<file path="config.mk">
export PLATFORM = ihp-sg13g2
export DESIGN_NAME = i2c_cmd_arbiter
export DESIGN_NICKNAME = d
export VERILOG_FILES = /design/src/rtl/i2c_cmd_arbiter.sv
export SDC_FILE = /design/constraint.sdc
export NUM_CORES = 1
export LEC_CHECK = 0
export ABC_AREA = 1
export BUFFER_PORTS_ARGS = -buffer_cell sg13g2_buf_2
export CAP_MARGIN = 0
export CORE_UTILIZATION = 40
export CTS_CLUSTER_DIAMETER = 60
export DETAILED_ROUTE_END_ITERATION = 6
export GPL_ROUTABILITY_DRIVEN = 0
export PLACE_DENSITY = 0.76
export SYNTH_ARGS = -nofsm -noshare
export SYNTH_HDL_FRONTEND = slang
export SYNTH_SLANG_ARGS = --single-unit
export TNS_END_PERCENT = 100
</file>
<file path="constraint.sdc">
create_clock -name clk -period 3.1 [get_ports clk]
set_clock_uncertainty 0.15 [all_clocks]
set_input_delay 0 -clock clk [delete_from_list [all_inputs] [get_ports clk]]
set_output_delay 0 -clock clk [all_outputs]
set_load 0.005 [all_outputs]
</file>
<file path="src/rtl/i2c_cmd_arbiter.sv">
// i2c_cmd_arbiter: round-robin arbiter multiplexing NUM_REQ command requesters onto one i2c_master.
// Optional watchdog enabled by defining I2C_ARB_TIMEOUT_EN.
module i2c_cmd_arbiter #(
  parameter int NUM_REQ = 2,
  parameter int TIMEOUT_CYCLES = 1000000
) (
  input  logic                 clk,
  input  logic                 reset,
  input  logic [NUM_REQ-1:0]   req,
  input  logic [NUM_REQ-1:0]   req_rd,
  input  logic [7*NUM_REQ-1:0] req_chip_addr,
  input  logic [8*NUM_REQ-1:0] req_reg_addr,
  input  logic [8*NUM_REQ-1:0] req_data,
  output logic [NUM_REQ-1:0]   ack,
  output logic                 ack_err,
  output logic [7:0]           rd_data,
  output logic [NUM_REQ-1:0]   grant,
  output logic [6:0]           m_chip_addr,
  output logic [7:0]           m_reg_addr,
  output logic [7:0]           m_data_in,
  output logic                 m_write_en,
  output logic                 m_read_en,
  input  logic                 m_busy,
  input  logic                 m_done,
  input  logic [2:0]           m_status,
  input  logic [7:0]           m_data_out
);
  localparam int IW = $clog2(NUM_REQ);
  typedef enum logic [2:0] {S_IDLE, S_ISSUE, S_WAIT_BUSY, S_WAIT_DONE, S_ACK} state_t;
  state_t state, state_nx;
  logic [IW-1:0] last_owner, owner, win;
  logic rd_op, timeout;
`ifdef I2C_ARB_TIMEOUT_EN
  localparam int WW = $clog2(TIMEOUT_CYCLES + 1);
  logic [WW-1:0] wd;
  logic in_wait;
  assign in_wait = (state == S_WAIT_BUSY) || (state == S_WAIT_DONE);
  assign timeout = in_wait && (wd == WW'(TIMEOUT_CYCLES - 1));
  always_ff @(posedge clk)
    if (reset || !in_wait) wd <= '0;
    else wd <= wd + 1'b1;
`else
  assign timeout = 1'b0;
`endif
  // Descending scan so the requester closest after last_owner is assigned last and wins.
  always_comb begin
    win = '0;
    for (int k = NUM_REQ - 1; k >= 0; k--)
      if (req[(int'(last_owner) + 1 + k) % NUM_REQ]) win = IW'((int'(last_owner) + 1 + k) % NUM_REQ);
  end
  always_comb begin
    state_nx = state;
    case (state)
      S_IDLE:      state_nx = |req ? S_ISSUE : S_IDLE;
      S_ISSUE:     state_nx = S_WAIT_BUSY;
      S_WAIT_BUSY: state_nx = (timeout || m_done) ? S_ACK : m_busy ? S_WAIT_DONE : S_WAIT_BUSY;
      S_WAIT_DONE: state_nx = (timeout || m_done || !m_busy) ? S_ACK : S_WAIT_DONE;
      S_ACK:       state_nx = S_IDLE;
      default:     state_nx = S_IDLE;
    endcase
  end
  assign m_write_en = (state == S_ISSUE) && !rd_op;
  assign m_read_en  = (state == S_ISSUE) && rd_op;
  assign ack        = (state == S_ACK) ? grant : '0;
  always_ff @(posedge clk)
    if (reset) state <= S_IDLE;
    else state <= state_nx;
  always_ff @(posedge clk)
    if (reset) begin
      grant       <= '0;
      owner       <= '0;
      last_owner  <= IW'(NUM_REQ - 1);
      rd_op       <= 1'b0;
      m_chip_addr <= '0;
      m_reg_addr  <= '0;
      m_data_in   <= '0;
      rd_data     <= '0;
      ack_err     <= 1'b0;
    end else begin
      if (state == S_IDLE && |req) begin
        grant       <= NUM_REQ'(1) << win;
        owner       <= win;
        rd_op       <= req_rd[win];
        m_chip_addr <= req_chip_addr[win*7 +: 7];
        m_reg_addr  <= req_reg_addr[win*8 +: 8];
        m_data_in   <= req_data[win*8 +: 8];
      end
      if (state != S_ACK && state_nx == S_ACK) begin
        rd_data <= timeout ? 8'h00 : m_data_out;
        ack_err <= timeout || (m_status != 3'd0);
      end
      if (state == S_ACK) begin
        grant      <= '0;
        last_owner <= owner;
      end
    end
endmodule
</file>
==> results.json, run 1 <==
{
  "status": "completed",
  "cpPeakStageDelay_ns": 0.38,
  "seqCellArea_mm2": 0.001960,
  "cp-start-kind": "flop",
  "clock_path_buffers": 2,
  "n_antenna_cell": 0,
  "die_y_um": 139.1,
  "die_area_mm2": 0.01934,
  "timing.critical_path.fanout_max": 8,
  "hp-start": "req[0]",
  "cp_slowest_cell": "dlygate4sd3_1",
  "first_pass_iters": 4,
  "cts_sinks": 40,
  "grt_max_degree": 9,
  "drv_fanout": 0,
  "hpwlAfterDp_um": 7801,
  "endpoint_kind": "flop",
  "fmax_mhz": 562.1,
  "syn2layout_area_growth_pct": 53.52,
  "hold_violations": 0,
  "multi_input_area_mm2": 0.002007,
  "yosysTopAreaCellShare_pct": 45.23,
  "cts_root_buf": "buf_4",
  "cts_setup_buffers": 0,
  "tritoncts.num_buffers": 9,
  "pin_count": 103,
  "ir_drop_mv": 2.301,
  "clock_latency_ns": 0.22,
  "syn_area_mm2": 0.004333,
  "crit_type": "flop to flop",
  "critPathLaunch": "state[0]",
  "portBuffers": 102,
  "drt_first_iter_violations": 141,
  "wire_per_inst_um": 20.46,
  "worstHoldEndpoint": "grant[0]",
  "yosys-top-cells-area": "dfrbpq_1, nand2_1, nor2_1",
  "placementRows": 27,
  "avgSynthCellArea_um2": 13.21,
  "cap_violations": 0,
  "tightest_slew_ns": 0.2353,
  "reg2reg_depth": 9,
  "drive_gt1_share_pct": 28.44,
  "fill_cells": 540,
  "initial_core_util_pct": 40.95,
  "synth_top_area_cell": "dfrbpq_1",
  "synth.distinct_cells": 19,
  "arrival_ns": 1.74,
  "antenna_found_initial": 0,
  "htreeDepth": 3,
  "seq_area_frac_synth_pct": 45.23,
  "first_global_vias": 2596,
  "ys_warn_count": 1,
  "p_leak_nw": 299.0,
  "n_tap_cell": 0,
  "hold_ws_ns": 0.04069,
  "maxSlewHeadroom_pct": 90.61,
  "die_w_um": 139.1,
  "finalSetupViolations": 0,
  "slew_violations": 0,
  "r2r_slack_ns": 1.32,
  "groute.usage.overall_pct": 7.924,
  "ys_ff_latch": 40,
  "cts_tree": "built",
  "hold_depth": 7,
  "rsz0062_at_grt": "no",
  "overflow": 0,
  "finalSetupTns_ns": 0,
  "reg2reg_to": "m_data_in[3]",
  "cp_cell_sequence": "nor2_2 -> nand2_2 -> nor2_2 -> buf_1 -> buf_1 -> nand2_1 -> nor2b_1 -> dlygate4sd3_1 -> nor2_1",
  "clk_pin_slew_ns": 0.04,
  "num_vias": 2553,
  "vias_per_cell": 4.684,
  "core_area_mm2": 0.01058,
  "netlist_instances": 328,
  "postRouteAntennaNets": 0,
  "drt_wl_total_um": 11150,
  "grt_first_pass_wirelength_um": 17140,
  "fin_crit_sh_pct": 57.38,
  "fin_crit_ns": 1.779,
  "worstPathRequired_ns": 3.06,
  "final_nets": 612,
  "p_per_area_mw_per_mm2": 200.3,
  "worstReg2RegStart": "state[0]",
  "drc": 0,
  "holdCritPathClass": "input pin to flop"
}
[cell usage after synthesis]
cell      instances
a21oi_1           4
buf_1             4
buf_2             4
buf_4             4
buf_8             2
dfrbpq_1         40
inv_1            32
inv_2             2
nand2_1         121
nand2_2          21
nand2b_1          3
nand3_1           4
nand3b_1          9
nor2_1           47
nor2_2            2
nor2b_1           8
nor2b_2          19
nor3_1            1
tiehi             1
[cells in the final DEF (no fill, tap or decap)]
cell type,count
nand2_1,121
buf_2,102
dlygate4sd3_1,62
nor2_1,47
dfrbpq_1,40
tiehi,40
inv_1,32
nand2_2,21
nor2b_2,19
buf_1,19
nand3b_1,9
buf_4,9
nor2b_1,8
nand3_1,4
a21oi_1,4
nand2b_1,3
nor2_2,2
inv_2,2
nor3_1,1
[logic make-up after synthesis]
kind of cell           count (synthesis)  synth area share [%]
AOI/OAI and AO/OA                      4                0.8375
buffers and inverters                 48                 8.291
DFF                                   40                 45.23
and+or+nand+nor                      235                 45.48
other                                  1                0.1675
[how the worst max path moves through the flow]
stage / end / slack, ns / depth (start not counted)
final: m_data_in[3] / 1.32 / 9
after global routing: m_data_in[3] / 1.20 / 9
after CTS: m_data_in[3] / 1.34 / 9
after detailed placement: m_data_in[2] / 1.71 / 8
after global placement: m_data_in[2] / 1.75 / 8
after floorplan: m_chip_addr[6] / 2.12 / 7
[critical path: cells and delay by family, from the launching register on]
family,cells,cell delay [ns]
buf+inv,3,0.86
flops,1,0.20
simple gates,6,0.45
[metal layers]
| layer | global-route usage (%) | vias to the layer above | routed length [um] |
|---|---|---|---|
| Metal5 | 0 | - | 0 |
| Metal4 | 0.1206 | 0 | 278 |
| Metal3 | 11.10 | 46 | 4420 |
| Metal2 | 21.85 | 1114 | 6450 |
| Metal1 | - | 1393 | - |
[report_power, final]
part           switching [mW]  internal [mW]
registers              0.0193          0.768
clock network           0.111          0.106
logic                   0.147          0.180
[repair_timing]
item                                   4_1_cts  5_1_grt
gates resized for setup                      0        0
hold buffers                                62        0
endpoints found under the hold margin       38        0
[flip-flops by register name, summed over array words and instances (netlist names)]
name,cells
state,3
m_data_in,8
ack_err,1
m_reg_addr,8
rd_op,1
m_chip_addr,7
rd_data,8
owner,1
grant,2
last_owner,1
[per-stage QoR]
| stage | std cells | total power [mW] | util (%) | area (um2) | setup slack (ns) |
|---|---|---|---|---|---|
| 2_1_floorplan | 367 | 0.9486 | - | 4616 | 2.122 |
| 3_3_place_gp | 474 | 1.035 | 52.06 | 5509 | 1.754 |
| 3_5_place_dp | 474 | 1.041 | 52.06 | 5509 | 1.709 |
| 4_1_cts | 545 | 1.334 | 62.86 | 6652 | 1.340 |
| 5_1_grt | 545 | 1.398 | 62.86 | 6652 | 1.203 |
| 6_report | 545 | 1.332 | 62.86 | 6652 | 1.321 |
[area by class of cell]
cell class | instances | share of cell area, %
sequential | 40 | 29.46
tie | 40 | 4.364
multi-input combinational | 239 | 30.17
inverter | 34 | 2.837
timing repair buffer | 183 | 31.21
clock buffer | 9 | 1.964
Power figures use the tool's default switching activity.
==> run 2, diff against run 1 <==
- ABC_AREA: 1 -> 0
- PLACE_DENSITY: 0.76 -> 0.78
- clock period: 3.1 -> 1.7 ns (I/O delays scaled with it)
==> run 2 against run 1 <==
Against the previous run:
- critical path depth decreased by 1
- cell area down 5.3%
- maximum frequency increased by 5.5%
- via count rose by 0.63%
- synthesized cell count fell by 34%
- utilization grew 9.8 points
- largest power group unchanged
==> results.json, run 2 <==
{
  "status": "completed",
  "fin_util_pct": 72.65,
  "placed_cell_area_mm2": 0.004830,
  "tightest_slew_ns": 0.1805,
  "finalSetupTns_ns": 0,
  "worstHoldEndpoint": "state[0]",
  "reg_top3": "m_data_in x8, m_reg_addr x8, rd_data x8",
  "drt_first_iter_violations": 257,
  "n_tap_cell": 0,
  "reg2reg_depth": 8,
  "endpoint_kind": "flop",
  "portBuffers": 102,
  "holdCritPathClass": "input pin to flop",
  "reg2reg_to": "m_chip_addr[2]",
  "fin_crit_ns": 1.687,
  "hp-start": "req[0]",
  "synth_top_area_cell": "dfrbpq_1",
  "drt_wl_total_um": 11880,
  "synth_common_cells": "dfrbpq_1, a21oi_1, inv_1",
  "p_comb_share_pct": 24.0,
  "layout_common_cells": "buf_2, dlygate4sd3_1, dfrbpq_1, tiehi, a21oi_1",
  "cpPeakStageDelay_ns": 0.40,
  "seqCellArea_mm2": 0.001960,
  "cp-start-kind": "flop",
  "yosysTopAreaCellShare_pct": 53.28,
  "p_per_area_mw_per_mm2": 389.4,
  "wire_per_inst_um": 25.66,
  "arrival_ns": 1.64,
  "placementRows": 24,
  "p_switching_uw": 504.7,
  "core_area_mm2": 0.008666,
  "p_leak_nw": 206.7,
  "clock_latency_ns": 0.22,
  "multi_input_area_mm2": 0.001308,
  "drc": 0,
  "fmax_mhz": 592.9,
  "cts_tree": "built",
  "ys.flop_type": "dfrbpq_1",
  "fin_crit_sh_pct": 99.21,
  "finalSetupViolations": 0,
  "cts_root_buf": "buf_4",
  "n_antenna_cell": 0,
  "die_y_um": 130.9,
  "rsz0062_at_grt": "yes",
  "pin_count": 103,
  "grt_max_degree": 9,
  "setup_slack_ns": 0.01340,
  "clock_path_buffers": 2,
  "fill_cells": 369,
  "tritoncts.num_buffers": 9,
  "antenna_found_initial": 0,
  "crit_type": "flop to flop",
  "routed.top_layer": "Metal5",
  "wl_metal3_um": 4174,
  "timing.critical_path.fanout_max": 8,
  "slew_violations": 0,
  "clk_pin_slew_ns": 0.04,
  "netSwitchingFraction_pct": 20.58,
  "worstReg2RegStart": "state[1]",
  "drv_fanout": 0,
  "metal4WireLength_um": 851,
  "hold_depth": 6,
  "seq_area_frac_synth_pct": 53.28,
  "num_vias": 2569,
  "cap_violations": 0,
  "cell_internal_pwr_mw": 1.947,
  "final_nets": 530,
  "yosys-top-cells-area": "dfrbpq_1, a221oi_1, a21oi_1",
  "syn2layout_area_growth_pct": 71.19,
  "r2r_slack_ns": 0.01,
  "ys_ff_latch": 40,
  "postRouteAntennaNets": 0,
  "die_area_mm2": 0.01713,
  "ys_warn_count": 1,
  "cts_sinks": 40,
  "clkPwrFrac_pct": 16.7,
  "htreeDepth": 3,
  "avgSynthCellArea_um2": 16.95,
  "initial_core_util_pct": 42.44,
  "maxSlewHeadroom_pct": 92.80,
  "drive_gt1_share_pct": 27.00,
  "worstPathRequired_ns": 1.66,
  "place_ws_ns": 0.4062,
  "synth.most_common_cell": "dfrbpq_1",
  "cp_cell_sequence": "nor2_2 -> nand3b_1 -> buf_1 -> buf_4 -> buf_2 -> a21oi_1 -> a221oi_1 -> dlygate4sd3_1",
  "hpwlAfterDp_um": 7512,
  "wl_metal2_um": 6852,
  "syn_area_mm2": 0.003678,
  "pwr-share-seq_pct": 59.4,
  "final_common_cell": "buf_2",
  "synth.distinct_cells": 23,
  "cp_slowest_cell": "dlygate4sd3_1",
  "die_w_um": 130.9,
  "grt_first_pass_wirelength_um": 17420,
  "vias_per_cell": 5.549,
  "first_global_vias": 2469,
  "overflow": 0,
  "hold_violations": 0,
  "groute.usage.overall_pct": 9.145,
  "ir_drop_mv": 4.200,
  "first_pass_iters": 4,
  "design_area_mm2": 0.006296,
  "netlist_instances": 217
}
[run 2: worst max-delay path, delay by kind of cell (launching register included)]
family	cells	cell delay [ns]
compound gates	2	0.20
flops	1	0.21
buf+inv	4	0.74
simple gates	2	0.27
[run 2: power groups by stage]
stage	sequential [mW]	combinational, mW	clock, mW
after floorplan	1.46	0.235	0
after global routing	1.46	0.638	0.450
after global placement	1.46	0.364	0
after detailed placement	1.47	0.374	0
final	1.46	0.587	0.409
after CTS	1.45	0.532	0.412
[run 2: what timing repair did]
action                                 4_1_cts  5_1_grt
setup endpoints to repair                    0       22
hold buffers                                74        1
setup buffers                                0       15
endpoints found under the hold margin       36        1
resized for setup                            0       10
[run 2: per-layer routing]
| metal | GRT usage (%) | vias up |
|---|---|---|
| Metal5 | 0 | - |
| Metal3 | 11.15 | 153 |
| Metal4 | 0.2190 | 2 |
| Metal2 | 27.46 | 1165 |
| Metal1 | - | 1249 |
[run 2: cell type report]
type	instances	share of cell area [%]
clock buffer	9	2.075
multi-input combinational	130	20.78
timing repair buffer	217	39.08
inverter	27	2.334
tie	40	4.611
sequential	40	31.12
[run 2: metrics by stage]
step | power (mW) | cells | hold WS, ns
4_1_cts | 2.397 | 449 | 0.005182
6_report | 2.452 | 463 | 0.1403
3_3_place_gp | 1.828 | 366 | 0.01837
2_1_floorplan | 1.699 | 256 | -0.04424
5_1_grt | 2.551 | 463 | 0.1647
3_5_place_dp | 1.841 | 366 | 0.02689
[run 2: worst max path at each step]
stage          cells past startpoint       start             end  slack [ns]
4_1_cts                            7    state[1]  m_chip_addr[6]        0.02
3_3_place_gp                       6  last_owner  m_chip_addr[3]        0.44
5_1_grt                            8    state[1]  m_chip_addr[2]       -0.06
2_1_floorplan                      5    state[1]        grant[1]        0.70
3_5_place_dp                       5    state[1]    m_data_in[2]        0.41
6_report                           8    state[1]  m_chip_addr[2]        0.01
[run 2: cells by family (layout without fill, tap and decap cells)]
family / count (synthesis) / count (layout) / share of synthesized area, %
AOI/OAI and AO/OA: 62 / 62 / 19.24
DFF: 40 / 40 / 53.28
other: 1 / 40 / 0.1973
and+or+nand+nor: 67 / 67 / 15.84
buffers and inverters: 46 / 253 / 10.95
muxes: 1 / 1 / 0.4933
==> run 3, diff against run 2 <==
- CELL_PAD_IN_SITES_DETAIL_PLACEMENT: unset -> 0
- CELL_PAD_IN_SITES_GLOBAL_PLACEMENT: unset -> 1
- CORE_UTILIZATION: 40 -> 37
- PLACE_DENSITY: 0.78 -> 0.91
==> run 3 against run 2 <==
Against the previous run:
- sequential share of layout area rose by 1.1 points
- clock power barely moved
- critical path type unchanged
- global-route usage fell by 1.1 points
- utilization fell by 10 points
- critical endpoint is now m_chip_addr[4]
- via count fell by 8.4%
- critical path depth did not move
- power fell by 1.3%
- flip-flop and latch count did not move
- cell area fell by 3.3%
- first-iteration DRC count fell by 36%
- highest routed layer is now Metal4
==> results.json, run 3 (same netlist as run 2, synthesis figures left out) <==
{
  "status": "completed",
  "htreeDepth": 3,
  "n_antenna_cell": 0,
  "die_area_mm2": 0.01814,
  "drc": 0,
  "cap_violations": 0,
  "endpoint_kind": "flop",
  "cts_root_buf": "buf_4",
  "instances_no_fill": 447,
  "worstPathRequired_ns": 1.66,
  "arrival_ns": 1.58,
  "grt_max_degree": 9,
  "finalSetupViolations": 0,
  "hold_violations": 0,
  "timing.critical_path.fanout_max": 8,
  "num_vias": 2352,
  "placementRows": 26,
  "syn2layout_area_growth_pct": 65.61,
  "final_nets": 514,
  "drt_first_iter_violations": 164,
  "antenna_found_initial": 0,
  "drive_gt1_share_pct": 27.07,
  "portBuffers": 102,
  "first_pass_iters": 4,
  "die_w_um": 134.7,
  "dp_cells": 368,
  "holdCritPathClass": "flop to flop",
  "n_tap_cell": 0,
  "pin_count": 103,
  "clock_path_buffers": 2,
  "fin_crit_ns": 1.616,
  "wire_per_inst_um": 23.66,
  "tightest_slew_ns": 0.1816,
  "seqCellArea_mm2": 0.001961,
  "crit_type": "flop to flop",
  "layout_common_cells": "buf_2, dlygate4sd3_1, tiehi",
  "cp-start-kind": "flop",
  "first_global_vias": 2396,
  "final_common_cell": "buf_2",
  "multi_input_area_mm2": 0.001308,
  "drv_fanout": 0,
  "p_leak_nw": 274.0,
  "hpwlAfterDp_um": 7731,
  "overflow": 0,
  "reg_top3": "m_data_in x8, m_reg_addr x8, rd_data x8",
  "groute.usage.overall_pct": 8.070,
  "fmax_mhz": 618.7,
  "fin_crit_sh_pct": 95.07,
  "vias_per_cell": 5.262,
  "initial_core_util_pct": 37.66,
  "fin_util_pct": 62.37,
  "postRouteAntennaNets": 0,
  "grt_first_pass_wirelength_um": 16030,
  "clk_pin_slew_ns": 0.04,
  "clock_latency_ns": 0.23,
  "cts_sinks": 40,
  "die_y_um": 134.7,
  "tritoncts.num_buffers": 9,
  "fill_cells": 516,
  "p_per_area_mw_per_mm2": 397.1,
  "drt_wl_total_um": 10580,
  "cts_tree": "built",
  "core_area_mm2": 0.009765,
  "slew_violations": 0,
  "ir_drop_mv": 2.915,
  "maxSlewHeadroom_pct": 92.76
}
## run 3: cell types whose count changed in the layout (fill, tap and decap cells not counted), sizes merged
| cell | change |
|---|---|
| buf | -8 |
| dlygate4sd3 | -8 |
## run 3: cell type report
cell class                 count  area share (%)
inverter                      27           2.413
multi-input combinational    130           21.48
tie                           40           4.766
clock buffer                   9           2.145
sequential                    40           32.20
timing repair buffer         201           37.00
## run 3: worst max-delay path: stages (launching register included)
cell           delay (ns)
dfrbpq_1             0.21
nor2_2               0.09
nand3b_1             0.12
buf_1                0.09
buf_1                0.13
buf_2                0.14
a21oi_1              0.09
a221oi_1             0.08
dlygate4sd3_1        0.40
## run 3: through the flow
step / setup TNS [ns] / setup WS [ns] / total power, mW / instance area (um2) / hold WS [ns]
after floorplan: 0 / 0.6997 / 1.699 / 3961 / -0.04424
after global placement: 0 / 0.4913 / 1.831 / 4841 / 0.01398
after detailed placement: 0 / 0.4164 / 1.847 / 4841 / 0.01639
after CTS: 0 / 0.009882 / 2.405 / 6049 / 0.08646
after global routing: -0.05398 / -0.02164 / 2.532 / 6091 / 0.1493
final: 0 / 0.08382 / 2.419 / 6091 / 0.1517
## run 3: path summary, 6_finish.rpt
kind	startpoint	end	slack (ns)	cells past startpoint
setup reg to reg	state[1]	m_chip_addr[4]	0.08	8
hold / removal	rd_data[1]	rd_data[1]	0.15	2
setup / recovery	state[1]	m_chip_addr[4]	0.08	8
hold reg to reg	rd_data[1]	rd_data[1]	0.15	2
## run 3: routing by layer
layer,vias to the layer above,wire (um),global-route usage (%)
Metal4,0,561,0.4431
Metal3,95,3851,10.31
Metal5,-,0,0
Metal2,1040,6163,23.17
Metal1,1217,-,-
## run 3: report_power, final
part	total, mW	internal (mW)	switching, mW
Clock	0.410	0.194	0.215
Combinational	0.556	0.333	0.223
Sequential	1.45	1.42	0.0376
## run 3: what timing repair did
| item | CTS | global route |
|---|---|---|
| gates resized for setup | 0 | 8 |
| hold endpoints to repair | 39 | 0 |
| setup endpoints to repair | 0 | 22 |
| setup buffers | 0 | 5 |
| hold buffers | 66 | 0 |
